<file path="src/rtl/pipeline_control_unit.sv">
// pipeline_control_unit
//   Pipelined RV32I control unit. Decodes the Decode-stage instruction,
//   carries the control word through the E, M and W pipeline registers,
//   resolves branches/jumps in Execute from the ALU flags and replaces the
//   wrong-path instruction entering E with a bubble when a redirect is taken.
//
// Parameters
//   EXT_M      : 1 = R-type funct7=0000001 funct3=000 decodes as MUL, 0 = illegal
//   ALU_CTRL_W : width of ALUControl_e (>= 4, upper bits are zero)
//
// Ports
//   clk, rst         : clock, synchronous active-high reset
//   instr_d          : instruction in Decode
//   flush_e          : hazard unit request to load a bubble into E
//   zero_e/lt_e/ltu_e: ALU flags for the E-stage instruction
//   ImmSrc_d         : immediate format (000 I, 001 S, 010 B, 011 J, 100 U)
//   illegal_d        : unsupported opcode/funct combination in Decode
//   ALUControl_e     : ALU operation for the E-stage instruction
//   ALUSrc_e         : 1 = immediate as ALU operand B
//   PCSrc_e          : redirect PC (combinational from E state and flags)
//   PCTargetSrc_e    : 1 = target from ALU result (JALR), 0 = PC+imm
//   ResultSrc_e0     : ResultSrc bit 0 in E (load-use detection)
//   RegWrite_m       : M-stage register write
//   MemWrite_m       : data memory write enable
//   RegWrite_w       : W-stage register write
//   ResultSrc_w      : 00 ALU, 01 memory, 10 PC+4
module pipeline_control_unit #(
   parameter int EXT_M      = 0,
   parameter int ALU_CTRL_W = 4
) (
   input  logic                  clk,
   input  logic                  rst,
   input  logic [31:0]           instr_d,
   input  logic                  flush_e,
   input  logic                  zero_e,
   input  logic                  lt_e,
   input  logic                  ltu_e,
   output logic [2:0]            ImmSrc_d,
   output logic                  illegal_d,
   output logic [ALU_CTRL_W-1:0] ALUControl_e,
   output logic                  ALUSrc_e,
   output logic                  PCSrc_e,
   output logic                  PCTargetSrc_e,
   output logic                  ResultSrc_e0,
   output logic                  RegWrite_m,
   output logic                  MemWrite_m,
   output logic                  RegWrite_w,
   output logic [1:0]            ResultSrc_w
);

   localparam logic [6:0] OP_R      = 7'b0110011;
   localparam logic [6:0] OP_I      = 7'b0010011;
   localparam logic [6:0] OP_LOAD   = 7'b0000011;
   localparam logic [6:0] OP_STORE  = 7'b0100011;
   localparam logic [6:0] OP_BRANCH = 7'b1100011;
   localparam logic [6:0] OP_JAL    = 7'b1101111;
   localparam logic [6:0] OP_JALR   = 7'b1100111;
   localparam logic [6:0] OP_LUI    = 7'b0110111;

   localparam logic [3:0] ALU_ADD  = 4'b0000;
   localparam logic [3:0] ALU_SUB  = 4'b0001;
   localparam logic [3:0] ALU_AND  = 4'b0010;
   localparam logic [3:0] ALU_OR   = 4'b0011;
   localparam logic [3:0] ALU_XOR  = 4'b0100;
   localparam logic [3:0] ALU_SLT  = 4'b0101;
   localparam logic [3:0] ALU_SLTU = 4'b0110;
   localparam logic [3:0] ALU_SLL  = 4'b0111;
   localparam logic [3:0] ALU_SRL  = 4'b1000;
   localparam logic [3:0] ALU_SRA  = 4'b1001;
   localparam logic [3:0] ALU_PASB = 4'b1010;
   localparam logic [3:0] ALU_MUL  = 4'b1011;

   localparam logic [2:0] IMM_I = 3'b000;
   localparam logic [2:0] IMM_S = 3'b001;
   localparam logic [2:0] IMM_B = 3'b010;
   localparam logic [2:0] IMM_J = 3'b011;
   localparam logic [2:0] IMM_U = 3'b100;

   typedef struct packed {
      logic       reg_write;
      logic [1:0] result_src;
      logic       mem_write;
      logic       jump;
      logic       branch;
      logic [2:0] funct3;
      logic [3:0] alu_ctrl;
      logic       alu_src;
      logic       pc_tgt_src;
   } ctl_t;

   logic [6:0] opcode;
   logic [2:0] funct3;
   logic [6:0] funct7;
   logic       unused_instr;

   assign opcode       = instr_d[6:0];
   assign funct3       = instr_d[14:12];
   assign funct7       = instr_d[31:25];
   assign unused_instr = ^{instr_d[24:15], instr_d[11:7]};

   ctl_t       dec;
   logic [2:0] imm_src;
   logic       illegal;

   ctl_t       e_d, e_q;
   logic       m_reg_write_q, m_mem_write_q, w_reg_write_q;
   logic [1:0] m_result_src_q, w_result_src_q;
   logic       br_cond;

   // Decode stage
   always_comb begin
      dec        = '0;
      imm_src    = IMM_I;
      illegal    = 1'b0;
      dec.funct3 = funct3;
      case (opcode)
         OP_R: begin
            dec.reg_write = 1'b1;
            if (funct7 == 7'b0000001) begin
               if (EXT_M != 0 && funct3 == 3'b000) dec.alu_ctrl = ALU_MUL;
               else                                illegal      = 1'b1;
            end else if (funct7 == 7'b0000000 ||
                         (funct7 == 7'b0100000 && (funct3 == 3'b000 || funct3 == 3'b101))) begin
               case (funct3)
                  3'b000:  dec.alu_ctrl = funct7[5] ? ALU_SUB : ALU_ADD;
                  3'b001:  dec.alu_ctrl = ALU_SLL;
                  3'b010:  dec.alu_ctrl = ALU_SLT;
                  3'b011:  dec.alu_ctrl = ALU_SLTU;
                  3'b100:  dec.alu_ctrl = ALU_XOR;
                  3'b101:  dec.alu_ctrl = funct7[5] ? ALU_SRA : ALU_SRL;
                  3'b110:  dec.alu_ctrl = ALU_OR;
                  default: dec.alu_ctrl = ALU_AND;
               endcase
            end else begin
               illegal = 1'b1;
            end
         end
         OP_I: begin
            dec.reg_write = 1'b1;
            dec.alu_src   = 1'b1;
            // Only the shifts use funct7; elsewhere those bits are immediate.
            case (funct3)
               3'b000:  dec.alu_ctrl = ALU_ADD;
               3'b010:  dec.alu_ctrl = ALU_SLT;
               3'b011:  dec.alu_ctrl = ALU_SLTU;
               3'b100:  dec.alu_ctrl = ALU_XOR;
               3'b110:  dec.alu_ctrl = ALU_OR;
               3'b111:  dec.alu_ctrl = ALU_AND;
               3'b001: begin
                  dec.alu_ctrl = ALU_SLL;
                  illegal      = (funct7 != 7'b0000000);
               end
               default: begin
                  dec.alu_ctrl = funct7[5] ? ALU_SRA : ALU_SRL;
                  illegal      = (funct7 != 7'b0000000) && (funct7 != 7'b0100000);
               end
            endcase
         end
         OP_LOAD: begin
            dec.reg_write  = 1'b1;
            dec.alu_src    = 1'b1;
            dec.result_src = 2'b01;
            illegal        = (funct3 == 3'b011) || (funct3[2:1] == 2'b11);
         end
         OP_STORE: begin
            dec.mem_write = 1'b1;
            dec.alu_src   = 1'b1;
            imm_src       = IMM_S;
            illegal       = (funct3[2] == 1'b1) || (funct3 == 3'b011);
         end
         OP_BRANCH: begin
            dec.branch   = 1'b1;
            dec.alu_ctrl = ALU_SUB;
            imm_src      = IMM_B;
         end
         OP_JAL: begin
            dec.jump       = 1'b1;
            dec.reg_write  = 1'b1;
            dec.result_src = 2'b10;
            imm_src        = IMM_J;
         end
         OP_JALR: begin
            dec.jump       = 1'b1;
            dec.pc_tgt_src = 1'b1;
            dec.alu_src    = 1'b1;
            dec.reg_write  = 1'b1;
            dec.result_src = 2'b10;
            illegal        = (funct3 != 3'b000);
         end
         OP_LUI: begin
            dec.reg_write = 1'b1;
            dec.alu_src   = 1'b1;
            dec.alu_ctrl  = ALU_PASB;
            imm_src       = IMM_U;
         end
         default: illegal = 1'b1;
      endcase
      // Illegal instructions travel as a bubble.
      if (illegal) begin
         dec     = '0;
         imm_src = IMM_I;
      end
   end

   assign ImmSrc_d  = imm_src;
   assign illegal_d = illegal;

   // Execute stage: branch resolution
   always_comb begin
      case (e_q.funct3)
         3'b000:  br_cond = zero_e;
         3'b001:  br_cond = ~zero_e;
         3'b100:  br_cond = lt_e;
         3'b101:  br_cond = ~lt_e;
         3'b110:  br_cond = ltu_e;
         3'b111:  br_cond = ~ltu_e;
         default: br_cond = 1'b0;
      endcase
   end

   assign PCSrc_e = e_q.jump | (e_q.branch & br_cond);

   // A taken redirect discards the instruction currently in Decode.
   assign e_d = (flush_e | PCSrc_e) ? '0 : dec;

   always_ff @(posedge clk) begin
      if (rst) begin
         e_q            <= '0;
         m_reg_write_q  <= 1'b0;
         m_mem_write_q  <= 1'b0;
         m_result_src_q <= 2'b00;
         w_reg_write_q  <= 1'b0;
         w_result_src_q <= 2'b00;
      end else begin
         e_q            <= e_d;
         m_reg_write_q  <= e_q.reg_write;
         m_mem_write_q  <= e_q.mem_write;
         m_result_src_q <= e_q.result_src;
         w_reg_write_q  <= m_reg_write_q;
         w_result_src_q <= m_result_src_q;
      end
   end

   assign ALUControl_e  = ALU_CTRL_W'(e_q.alu_ctrl);
   assign ALUSrc_e      = e_q.alu_src;
   assign PCTargetSrc_e = e_q.pc_tgt_src;
   assign ResultSrc_e0  = e_q.result_src[0];
   assign RegWrite_m    = m_reg_write_q;
   assign MemWrite_m    = m_mem_write_q;
   assign RegWrite_w    = w_reg_write_q;
   assign ResultSrc_w   = w_result_src_q;

endmodule

</file>
<file path="config.mk">
export PLATFORM = asap7
export DESIGN_NAME = pipeline_control_unit
export DESIGN_NICKNAME = d
export VERILOG_FILES = /design/src/rtl/pipeline_control_unit.sv
export SDC_FILE = /design/constraint.sdc
export NUM_CORES = 1
export LEC_CHECK = 0
export BUFFER_PORTS_ARGS = -buffer_cell BUFx2_ASAP7_75t_R
export CAP_MARGIN = 20
export CORE_MARGIN = 0.75
export CORE_UTILIZATION = 35
export CORNER = TC
export CTS_CLUSTER_DIAMETER = 8
export DETAILED_ROUTE_END_ITERATION = 10
export PLACE_DENSITY_LB_ADDON = 0.12
export SETUP_SLACK_MARGIN = 50.0
export SLEW_MARGIN = 20
export SYNTH_ARGS = -nofsm -noshare
export SYNTH_HDL_FRONTEND = slang
export SYNTH_SLANG_ARGS = --single-unit
</file>
<file path="constraint.sdc">
# times in ps, capacitances in fF
create_clock -name clk -period 430 [get_ports clk]
set_clock_uncertainty 20 [all_clocks]
set_input_delay 86 -clock clk [delete_from_list [all_inputs] [get_ports clk]]
set_output_delay 86 -clock clk [all_outputs]
set_load 1 [all_outputs]
</file>
Word level (Yosys, flattened, before mapping)
Cells that the tools add are included. Widths: inputs -> output; s select.

Equality and inequality tests: 24. Muxes and demuxes: 21. Shift operators: 0. Div/mod/pow operators: 0. $add $sub $neg: 0. Multiply operators: 0. Reductions and logical operators: 17. Bitwise gates (word level): 6. $lt $le $gt $ge: 0.

Operators by type and width (number): $pmux 4 s7 (2); $eq 7x6->1 const B (4); $eq 3x3->1 const B (8); $eq 7x7->1 const B (3); $pmux 4 s4 (1); $pmux 1 s6 (2); $pmux 3 s4 (1); $reduce_or 6->1 (2); $mux 1 (10); $mux 4 (2); $eq 7x1->1 const B (1); $eq 7x2->1 const B (1); $eq 7x5->1 const B (1); $logic_not 7->1 (1); $ne 7x6->1 const B (1); $reduce_bool 7->1 (1); $eq 3x1->1 const B (2); $eq 3x2->1 const B (2); $logic_not 3->1 (2); $reduce_or 3->1 (2); $reduce_or 5->1 (1); $logic_or 1x1->1 (4); $pmux 2 s2 (1); $mux 3 (1); other kinds (8) (12).

Memories kept: 0. Memory bits (writable): 0. Input port bits: 38. Bits in registers: 22. Latch bits: 0. Output and inout bits: 17. Memory bits (read-only): 0. Logic and storage cells: 82.

Logic depth before layout (Yosys ltp)
Gate-level depths: netlist of run 1.

Word-level depth: 8. Mapped depth: 8. Mapped depth without buffers: 6.

Worst setup path after synthesis of run 1
No wires, ideal clock.

Kind: input port to flip-flop. Start point: in instr_d[14]. End point: reg e_q[11] in the netlist's numbering. Required time: 389.5 ps. Buffers on the path: 2. Stages on the path: 8. Arrival: 308.9 ps. Path slack: 80.6 ps. Setup time: 20.5 ps. Cell sequence: BUFx6f -> XOR2x1 -> OA21x2 -> AO32x1 -> AOI21x1 -> AND4x2 -> BUFx6f -> AND4x2.

Longest elaborated chain between the ends: 8. Elaborated cells on any way between the ends: 21. Those cells by class: eq/ne (8); mux (4); reduce/logical (9).

RTL lines: from (decl) (RTL line 33) `input logic [31:0] instr_d,`; $eq 3x3->1 / $logic_not 3->1 (equally long branches) (RTL line 123, 142); $logic_or 1x1->1 (RTL line 123) `(funct7 == 7'b0100000 && (funct3 == 3'b000 || funct3 == 3'b101))) begin`; $logic_and 1x1->1 (RTL line 123); $logic_or 1x1->1 (RTL line 122) `end else if (funct7 == 7'b0000000 ||`; $mux 1 (RTL line 122); $mux 1 (RTL line 119) `if (funct7 == 7'b0000001) begin`; $pmux 1 s6 (*) (RTL line 116) `case (opcode)`; $reduce_or 3->1 (no source line) (*); to (signal assigned) (RTL line 228) `e_q <= '0;`; to (signal assigned) (RTL line 235) `e_q <= e_d;`; to (decl) (RTL line 105) `ctl_t e_d, e_q;`.

Mark *: on every way between the ends. The rest lies on a longest branch, timed or not. A chain may end at the register's enable or synchronous reset.

Final worst setup path of run 1
Start point: in instr_d[14]. End point: out ImmSrc_d[0].

Longest elaborated chain between the ends: 8. Elaborated cells on any way between the ends: 21. Those cells by class: eq/ne (8); mux (5); reduce/logical (8).

RTL lines: $eq 3x3->1 / $logic_not 3->1 (equally long branches) (RTL line 123, 142); $logic_or 1x1->1 (RTL line 123); $logic_and 1x1->1 (RTL line 123); $logic_or 1x1->1 (RTL line 122); $mux 1 (RTL line 122); $mux 1 (RTL line 119); $pmux 1 s6 (*) (RTL line 116); $mux 3 (*) (RTL line 199) `if (illegal) begin`; to (decl) (RTL line 38) `output logic [2:0] ImmSrc_d,`.

Marks and branches as above.

==> results.md, run 1 <==
- Pleak: 19.7 nW
- HP Start: m_result_src_q[0]
- Effective utilization at floorplan: 0.361
- Std cell rows: 25
- Remaining antenna violation count: 0
- Placed cells: 214
- Antenna fix cells: 0
- Wire length on M3: 125 um
- Fill count: 245
- Die width: 8.41 um
- Routed len/inst: 1.21 um
- CTS Buf Count: 3
- Routability Congestion: 0.490
- Syn avg cell area: 0.124 um2
- HP Class: reg -> reg
- Final nets: 214
- Internal: 0.0749 mW
- Io pins: 55
- GRT Total Usage: 0.0516
- Minimum clock period: 372 ps
- Total power draw: 0.100 mW
- Distinct cells, synth: 27
- Area share of the largest cell type after synthesis: 0.384
- Finished Cell Area: 21.0 um2
- Die height: 8.41 um
- Max IR drop VDD: 0.933 mV
- Sink Count: 22
- Crit path launch type: input port
- GRT overflow: 0
- Port Buffers: 39
- P&R area growth vs syn: 25.5%
- Setup crit end kind: primary output
- Slew @ Worst Pin: 49.0 ps
- Post-synthesis sequential area ratio: 0.384
- Max cap viols: 0
- M2 wire length: 107 um
- Number of global-route vias before repair: 1128
- Clk pin slew, worst setup/hold paths: 38 ps
- Clock Tree Buf Depth: 2
- Largest net degree at the start of global routing: 14
- Final wirelength: 273 um
- Iteration count of the initial detailed-routing pass: 2
- Reg-to-reg critical path startpoint: e_q[8]
- CP arrival: 266 ps
- M4 wire length: 27 um
- Reg power frac: 0.598
- Final Instance Count excl. Fillers: 225
- Clock network fraction of design power: 0.261
- Max-slew violations: 0
- #FFs+latches synth: 22
- Worst setup startpoint: instr_d[14]
- Via count: 1172
- Slew margin rel.: 0.847
- DR DRC count: 0
- Top cells by area, synth: DFFHQNx1, AND2x2, NOR2x1
- Final Cycle Share: 0.864
- DIE AREA: 70.7 um2
- Placed cell areas: 20.0 um2
- Maximum fanout along the worst path: 8
- Skew-Pair Late Insertion Delay: 47 ps
- Cell taking the most area after synthesis: DFFHQNx1
- Mapped Cells: 135
- Comb power frac: 0.140
- Outcome: complete, no violations
- CTS tree: built
- WS Path Type: in -> out
- Syn Std Cell Area: 16.7 um2
- Mapped Nets: 173
- PwrDens: 4790 mW/mm2
- Sequential Area: 6.42 um2
- Setup violators final: 0
- Fmax: 2.69 GHz
- Sw frac: 0.254
- Data required, critical path: 324 ps
- Via density: 5.21
- Multi-input logic area: 8.34 um2
- Unrepaired setup endpoints after global routing: no
- Hold Fails Final Rpt: 0
- Ys Warns: 1
- Share of layout cells above drive strength 1: 0.480
- Root buffer cell: BUFx2
- Core area: 46.3 um2
- DP Wirelength: 228 um
- Switching power: 0.0256 mW
- Post-route setup TNS: 0 ps
- Initial DRC Count: 35
- H-tree levels: 1
- First-pass GRT wire length: 456 um
==> cell usage after synthesis (all sizes together) <==
master  count
DFFHQN     22
INV        21
AND2       16
NOR2       13
AND4       11
BUF        10
OA21        7
OR3         6
AO21        5
AND3        4
NAND2       3
OAI21       3
AND5        2
AO32        2
AOI21       2
XOR2        2
AOI211      1
AOI22       1
OA211       1
OA31        1
OR4         1
XNOR2       1
==> state kept, by name, summed over array words and instances (netlist names), 2 cells and up <==
register,cells
ResultSrc_w,2
e_q,8
ALUControl_e,4
m_result_src_q,2
==> layer usage <==
| metal | track usage | part of all wire |
|---|---|---|
| M7 | 0 | 0 |
| M6 | 0 | 0 |
| M5 | 0.0322 | 0.051 |
| M4 | 0.0168 | 0.099 |
| M3 | 0.0961 | 0.46 |
| M2 | 0.108 | 0.39 |
==> worst max-delay path, stage by stage <==
cell	delay (ps)
BUFx3	22
XOR2x1	30
OA21x2	28
AO32x1	33
AOI21x1	20
AND3x1	28
BUFx3	18
==> cells by family (layout without fill, tap and decap cells) <==
group	Yosys count	count (layout)	synth area share
xor gates and xnor gates	3	3	0.0297
DFF	22	22	0.384
and+or+nand+nor	56	56	0.312
buffers and inverters	31	71	0.118
AOI/OAI and AO/OA	23	23	0.157
==> path summary, 6_finish.rpt <==
path               endpoint  slack, ps  depth (start not counted)
min          ResultSrc_w[0]         28                          1
min reg2reg  ResultSrc_w[0]         28                          1
max             ImmSrc_d[0]         58                          7
max reg2reg    ResultSrc_e0        147                          6
==> repair_timing <==
item                       4_1_cts  5_1_grt
hold buffers                     0        0
pin swaps                        1        7
resized for setup                3        3
setup endpoints to repair        2        2
setup buffers                    1        6
==> placed cells by master (no fill, tap or decap) <==
cell | netlist | routed
XNOR2x2 | 1 | 1
OA21x2 | 7 | 7
AND5x1 | 2 | 2
NAND2x1 | 3 | 3
NOR2x1 | 13 | 13
INVx3 | 0 | 1
INVx2 | 0 | 1
AND2x2 | 16 | 16
OR3x1 | 6 | 6
INVx1 | 21 | 20
AOI211x1 | 1 | 1
AND3x1 | 4 | 4
XOR2x1 | 1 | 1
OAI21x1 | 3 | 3
XOR2x2 | 1 | 1
OR4x1 | 1 | 1
BUFx2 | 4 | 39
AOI22x1 | 1 | 1
AO32x1 | 2 | 2
DFFHQNx1 | 22 | 22
AND4x1 | 6 | 5
BUFx3 | 1 | 9
OA211x2 | 1 | 1
AND4x2 | 5 | 6
AO21x1 | 5 | 5
OA31x2 | 1 | 1
AOI21x1 | 2 | 2
BUFx4f | 2 | 1
==> power groups by stage <==
stage          logic, mW  registers (mW)  clock network [mW]
2_1_floorplan    0.00965          0.0629                   0
3_3_place_gp      0.0131          0.0629                   0
3_5_place_dp      0.0132          0.0629                   0
4_1_cts           0.0135          0.0601              0.0269
5_1_grt           0.0149          0.0601              0.0290
6_report          0.0141          0.0601              0.0263
==> cell type report <==
| cell class | instances | area share |
|---|---|---|
| clock buffer | 3 | 0.0104 |
| sequential | 22 | 0.306 |
| clock inverter | 1 | 0.00348 |
| multi-input combinational | 82 | 0.398 |
| tap | 50 | 0.0695 |
| inverter | 21 | 0.0445 |
| timing repair buffer | 46 | 0.168 |
==> per-stage QoR <==
stage               hold slack, ps  setup WS [ps]  utilization
finish                        27.7           58.4        0.453
global route                  29.0           50.1        0.453
CTS                           27.8           50.4        0.440
detailed placement            29.1           37.8        0.431
global placement              28.9           37.8        0.431
floorplan                     28.5           80.6            -
Note: power is estimated with default switching activity, not from simulation.
==> run 2: changes to the inputs <==
==> constraint.sdc (replaced) <==
# times in ps, capacitances in fF
create_clock -name clk -period 300 [get_ports clk]
set_clock_uncertainty 20 [all_clocks]
set_input_delay 60 -clock clk [delete_from_list [all_inputs] [get_ports clk]]
set_output_delay 60 -clock clk [all_outputs]
set_load 1 [all_outputs]
==> run 2 against run 1 <==
The run now ends with negative setup slack unresolved; via count up 9.7%; combinational power up 120%; final area up 21%; count of clock-buffer cells in the layout unchanged; die area unchanged; non-clock buffer count up 26; flip-flop and latch count unchanged; register-to-register slack worse by 150 ps; total power up 55%; largest cell class unchanged; highest routed layer unchanged.
==> results.md, run 2 (synthesis results as in run 1) <==
- Sw frac: 0.252
- Final Instance Count excl. Fillers: 251
- Final nets: 240
- Via density: 5.12
- Setup violators final: 10
- P&R area growth vs syn: 51.9%
- Max reg flops: 8
- H-tree levels: 1
- Data required, critical path: 220 ps
- Switching power: 0.0392 mW
- Slew @ Worst Pin: 45.4 ps
- Max cap viols: 0
- Die height: 8.41 um
- M4 wire length: 22 um
- Maximum fanout along the worst path: 3
- Max IR drop VDD: 1.98 mV
- CTS Buf Count: 3
- Clk pin slew, worst setup/hold paths: 36 ps
- Pleak: 27.8 nW
- Violated checks: negative setup slack
- Skew-Pair Late Insertion Delay: 48 ps
- Wire length on M3: 161 um
- CTS tree: built
- Reg power frac: 0.554
- Clock network fraction of design power: 0.245
- Final Cycle Share: 1.06
- Die width: 8.41 um
- DP Wirelength: 265 um
- GRT Total Usage: 0.0609
- Comb power frac: 0.202
- Fmax: 3.15 GHz
- R2R cell count: 7
- Most common library cell in the layout ignoring fill and taps: BUFx3
- Initial DRC Count: 5
- Iteration count of the initial detailed-routing pass: 3
- Clock Tree Buf Depth: 2
- Slew margin rel.: 0.858
- CP arrival: 237 ps
- Routability Congestion: 0.486
- End of the worst hold path: e_q[8]
- DIE AREA: 70.7 um2
- HP Class: in -> reg
- Remaining antenna violation count: 0
- Final worst slack: -17.2 ps
- HP Start: instr_d[14]
- Outcome: finished, violations left
- M2 wire length: 116 um
- Hold Fails Final Rpt: 0
- Depth of the worst hold-timing path: 2
- Most frequent cells in the layout: BUFx3, BUFx2, DFFHQNx1, INVx1, NOR2x1
- FF-to-FF setup slack: -0.1 ps
- Placement Setup Slack: -33.8 ps
- Io pins: 55
- DR DRC count: 0
- Largest Register: e_q
- Share of layout cells above drive strength 1: 0.567
- Unrepaired setup endpoints after global routing: yes
- Placed cells: 237
- Core area: 46.3 um2
- Worst r2r dst: e_q[11]
- Effective utilization at floorplan: 0.361
- Std cell rows: 25
- Antenna fix cells: 0
- GRT overflow: 0
- Post-route setup TNS: -42.0 ps
- Port Buffers: 39
- Minimum clock period: 317 ps
- Via count: 1286
- Setup crit end kind: primary output
- Reg-to-reg critical path startpoint: e_q[8]
- Number of global-route vias before repair: 1370
- Final wirelength: 320 um
- Crit path launch type: input port
- WS Path Type: in -> out
- Root buffer cell: BUFx2
- Largest net degree at the start of global routing: 14
- First-pass GRT wire length: 545 um
- Internal: 0.116 mW
- Max-slew violations: 0
- Fill count: 263
- PwrDens: 6130 mW/mm2
- Routed len/inst: 1.27 um
- Sink Count: 22
run 2: worst max path at each step:
| stage | start | end | slack, ps | cells after the start |
|---|---|---|---|---|
| 3_3_place_gp | instr_d[14] | e_q[11] | -34 | 7 |
| 2_1_floorplan | instr_d[14] | e_q[11] | -17 | 8 |
| 5_1_grt | instr_d[2] | illegal_d | -24 | 8 |
| 4_1_cts | instr_d[0] | illegal_d | -16 | 8 |
| 3_5_place_dp | instr_d[31] | ALUControl_e[2] | -34 | 7 |
| 6_report | instr_d[2] | illegal_d | -17 | 8 |
run 2: power by group through the flow:
stage | clock (mW) | combinational [mW] | sequential [mW]
2_1_floorplan | 0 | 0.0143 | 0.0902
4_1_cts | 0.0390 | 0.0294 | 0.0861
5_1_grt | 0.0418 | 0.0329 | 0.0861
3_5_place_dp | 0 | 0.0249 | 0.0902
6_report | 0.0381 | 0.0314 | 0.0862
3_3_place_gp | 0 | 0.0246 | 0.0902
run 2: worst max-delay path, stage by stage:
cell and delay, ps:
BUFx2 18, BUFx3 20, AND4x2 42, AO32x1 29, AOI21x1 15, BUFx3 23, NAND2x1 11, BUFx3 18
run 2: area by class of cell:
| type | instances | area [um2] | share of cell area |
|---|---|---|---|
| Sequential cell | 22 | 6.42 | 0.253 |
| Inverter | 21 | 0.948 | 0.0373 |
| Clock inverter | 1 | 0.0729 | 0.00287 |
| Clock buffer | 3 | 0.219 | 0.00862 |
| Timing Repair Buffer | 72 | 7.12 | 0.280 |
| Tap cell | 50 | 1.46 | 0.0574 |
| Multi-Input combinational cell | 82 | 9.16 | 0.361 |
run 2: per-layer routing:
layer  vias up  share of wire  GRT usage
M7           -              0          0
M6           0              0          0
M5           0          0.059     0.0208
M4          27          0.069     0.0289
M3          53           0.50      0.126
M2         632           0.36      0.120
M1         574              -          -
run 2: stage by stage:
step | area, um2 | total power, mW | hold WS, ps | utilization
after floorplan | 16.8 | 0.104 | 28.5 | -
after global placement | 22.0 | 0.115 | 29.0 | 0.476
after detailed placement | 22.0 | 0.115 | 29.2 | 0.476
after CTS | 24.3 | 0.155 | 7.98 | 0.525
after global routing | 25.4 | 0.161 | 2.12 | 0.548
final | 25.4 | 0.156 | 5.94 | 0.548
run 2: repair_timing:
action                                  in CTS  in global routing
pin swaps                                   20                 12
setup buffers                                8                  2
gates cloned                                 0                  0
endpoints found under the setup margin      20                 20
gates resized for setup                     34                 18
hold endpoints to repair                     0                  0
hold buffers                                 0                  0
==> run 3: changes to the inputs <==
--- a/config.mk
+++ b/config.mk
@@ -7,9 +7,9 @@
 export LEC_CHECK = 0
 export BUFFER_PORTS_ARGS = -buffer_cell BUFx2_ASAP7_75t_R
 export CAP_MARGIN = 20
-export CORE_MARGIN = 0.75
 export CORE_UTILIZATION = 35
 export CORNER = TC
+export CTS_BUF_LIST = BUFx16f_ASAP7_75t_R
 export CTS_CLUSTER_DIAMETER = 8
 export DETAILED_ROUTE_END_ITERATION = 10
 export PLACE_DENSITY_LB_ADDON = 0.12
==> run 3 against run 2 <==
The flow still finishes with violations (negative setup slack); combinational power fell by 1%; first-iteration DRC count grew to 7.4 times the previous value; die area rose by 12%; sequential power increased by 2%; global-route usage down 0.73 points; register-to-register slack better by 17 ps; utilization is 0.094 points higher; worst hold slack better by 20 ps; count of clock-buffer cells in the layout stayed put.
==> results.md, run 3 (synthesis results as in run 1) <==
- Hold Fails Final Rpt: 0
- Slew @ Worst Pin: 44.4 ps
- Worst hold slack: 25.5 ps
- Via count: 1325
- P&R area growth vs syn: 52.2%
- Port Buffers: 39
- Final wirelength: 324 um
- Max cap viols: 0
- Initial DRC Count: 37
- Setup crit end kind: primary output
- Max IR drop VDD: 3.91 mV
- Clk pin slew, worst setup/hold paths: 10 ps
- Die height: 8.91 um
- Final Instance Count excl. Fillers: 248
- CP arrival: 233 ps
- CTS Buf Count: 3
- Routability Congestion: 0.489
- Via density: 5.34
- Clock Tree Buf Depth: 2
- Sink Count: 22
- Routed len/inst: 1.31 um
- CTS tree: built
- Remaining antenna violation count: 0
- Maximum fanout along the worst path: 3
- Slew margin rel.: 0.861
- Antenna fix cells: 0
- Core area: 46.3 um2
- Most frequent cells in the layout: BUFx3, BUFx2, DFFHQNx1, INVx1, AND2x2
- Post-route setup TNS: -26.2 ps
- Unrepaired setup endpoints after global routing: yes
- H-tree levels: 1
- Final nets: 237
- Placed cells: 236
- Effective utilization at floorplan: 0.361
- Io pins: 55
- Most common library cell in the layout ignoring fill and taps: BUFx3
- Pleak: 27.3 nW
- DIE AREA: 79.4 um2
- Fmax: 3.19 GHz
- FF-to-FF setup slack: 17 ps
- GRT Total Usage: 0.0536
- Data required, critical path: 220 ps
- Number of global-route vias before repair: 1351
- Share of layout cells above drive strength 1: 0.561
- DR DRC count: 0
- Setup violators final: 4
- Largest Register: e_q
- Skew-Pair Late Insertion Delay: 36 ps
- DP Wirelength: 270 um
- Iteration count of the initial detailed-routing pass: 2
- Total power draw: 0.222 mW
- Fill count: 253
- Largest net degree at the start of global routing: 14
- Final worst slack: -13.4 ps
- WS Path Type: in -> out
- Die width: 8.91 um
- Minimum clock period: 313 ps
- Max reg flops: 8
- PwrDens: 8720 mW/mm2
- Crit path launch type: input port
- Max-slew violations: 0
- Violated checks: negative setup slack
- GRT overflow: 0
- HP Class: in -> reg
- Outcome: finished, violations left
- First-pass GRT wire length: 539 um
- Final Cycle Share: 1.04
- Std cell rows: 25
- Cts hold-fix bufs: 0
- Root buffer cell: BUFx16f
run 3: cell types whose count changed in the layout (fill, tap and decap cells not counted), sizes merged:
| cell | delta |
|---|---|
| BUF | -4 |
| AND4 | +1 |
run 3: through the flow:
stage	instance area, um2	util	setup WS, ps
6_report	25.4	0.549	-13.4
5_1_grt	25.4	0.549	-19.3
4_1_cts	24.5	0.529	-14.2
3_5_place_dp	21.9	0.474	-36.7
3_3_place_gp	21.9	0.474	-35.8
2_1_floorplan	16.8	-	-17.0
run 3: worst paths after layout:
path | startpoint | endpoint | cells past startpoint
max | instr_d[25] | illegal_d | 8
min | instr_d[14] | e_q[8] | 2
max reg2reg | e_q[8] | e_q[11] | 7
min reg2reg | e_q[14] | RegWrite_m | 1
run 3: area by class of cell:
cell class / instances / area, um2 / share of cell area
multi-input combinational: 83 / 9.04 / 0.356
inverter: 21 / 0.933 / 0.0367
timing repair buffer: 68 / 6.55 / 0.257
tap: 50 / 1.46 / 0.0573
clock buffer: 3 / 0.962 / 0.0378
clock inverter: 1 / 0.0729 / 0.00287
sequential: 22 / 6.42 / 0.252
run 3: metal layers:
metal | share of wire | routed length (um) | up-vias | GRT usage
M1 | - | - | 572 | -
M7 | 0 | 0 | - | 0
M2 | 0.35 | 112 | 650 | 0.101
M5 | 0.068 | 22 | 0 | 0.0231
M3 | 0.49 | 158 | 74 | 0.111
M6 | 0 | 0 | 0 | 0
M4 | 0.099 | 32 | 29 | 0.0262
run 3: what timing repair did:
| item | CTS | global route |
|---|---|---|
| pin swaps | 24 | 8 |
| hold endpoints to repair | 0 | 0 |
| endpoints found under the setup margin | 20 | 20 |
| resized for setup | 30 | 18 |
| cloned | 1 | 0 |
| setup buffers | 5 | 2 |
run 3: critical path, cell delays in order:
cell and delay, ps:
BUFx6f 12, OR4x1 36, OR3x1 31, AO21x1 25, AOI22x1 20, BUFx3 22, NAND2x1 8, BUFx3 17
run 3: power breakdown:
group / leakage, nW / internal (mW) / switching (mW)
Sequential: 4.81 / 0.0881 / 0.0000710
Combinational: 20.9 / 0.0181 / 0.0128
Clock: 1.61 / 0.0706 / 0.0320
Total: 27.3 / 0.177 / 0.0449
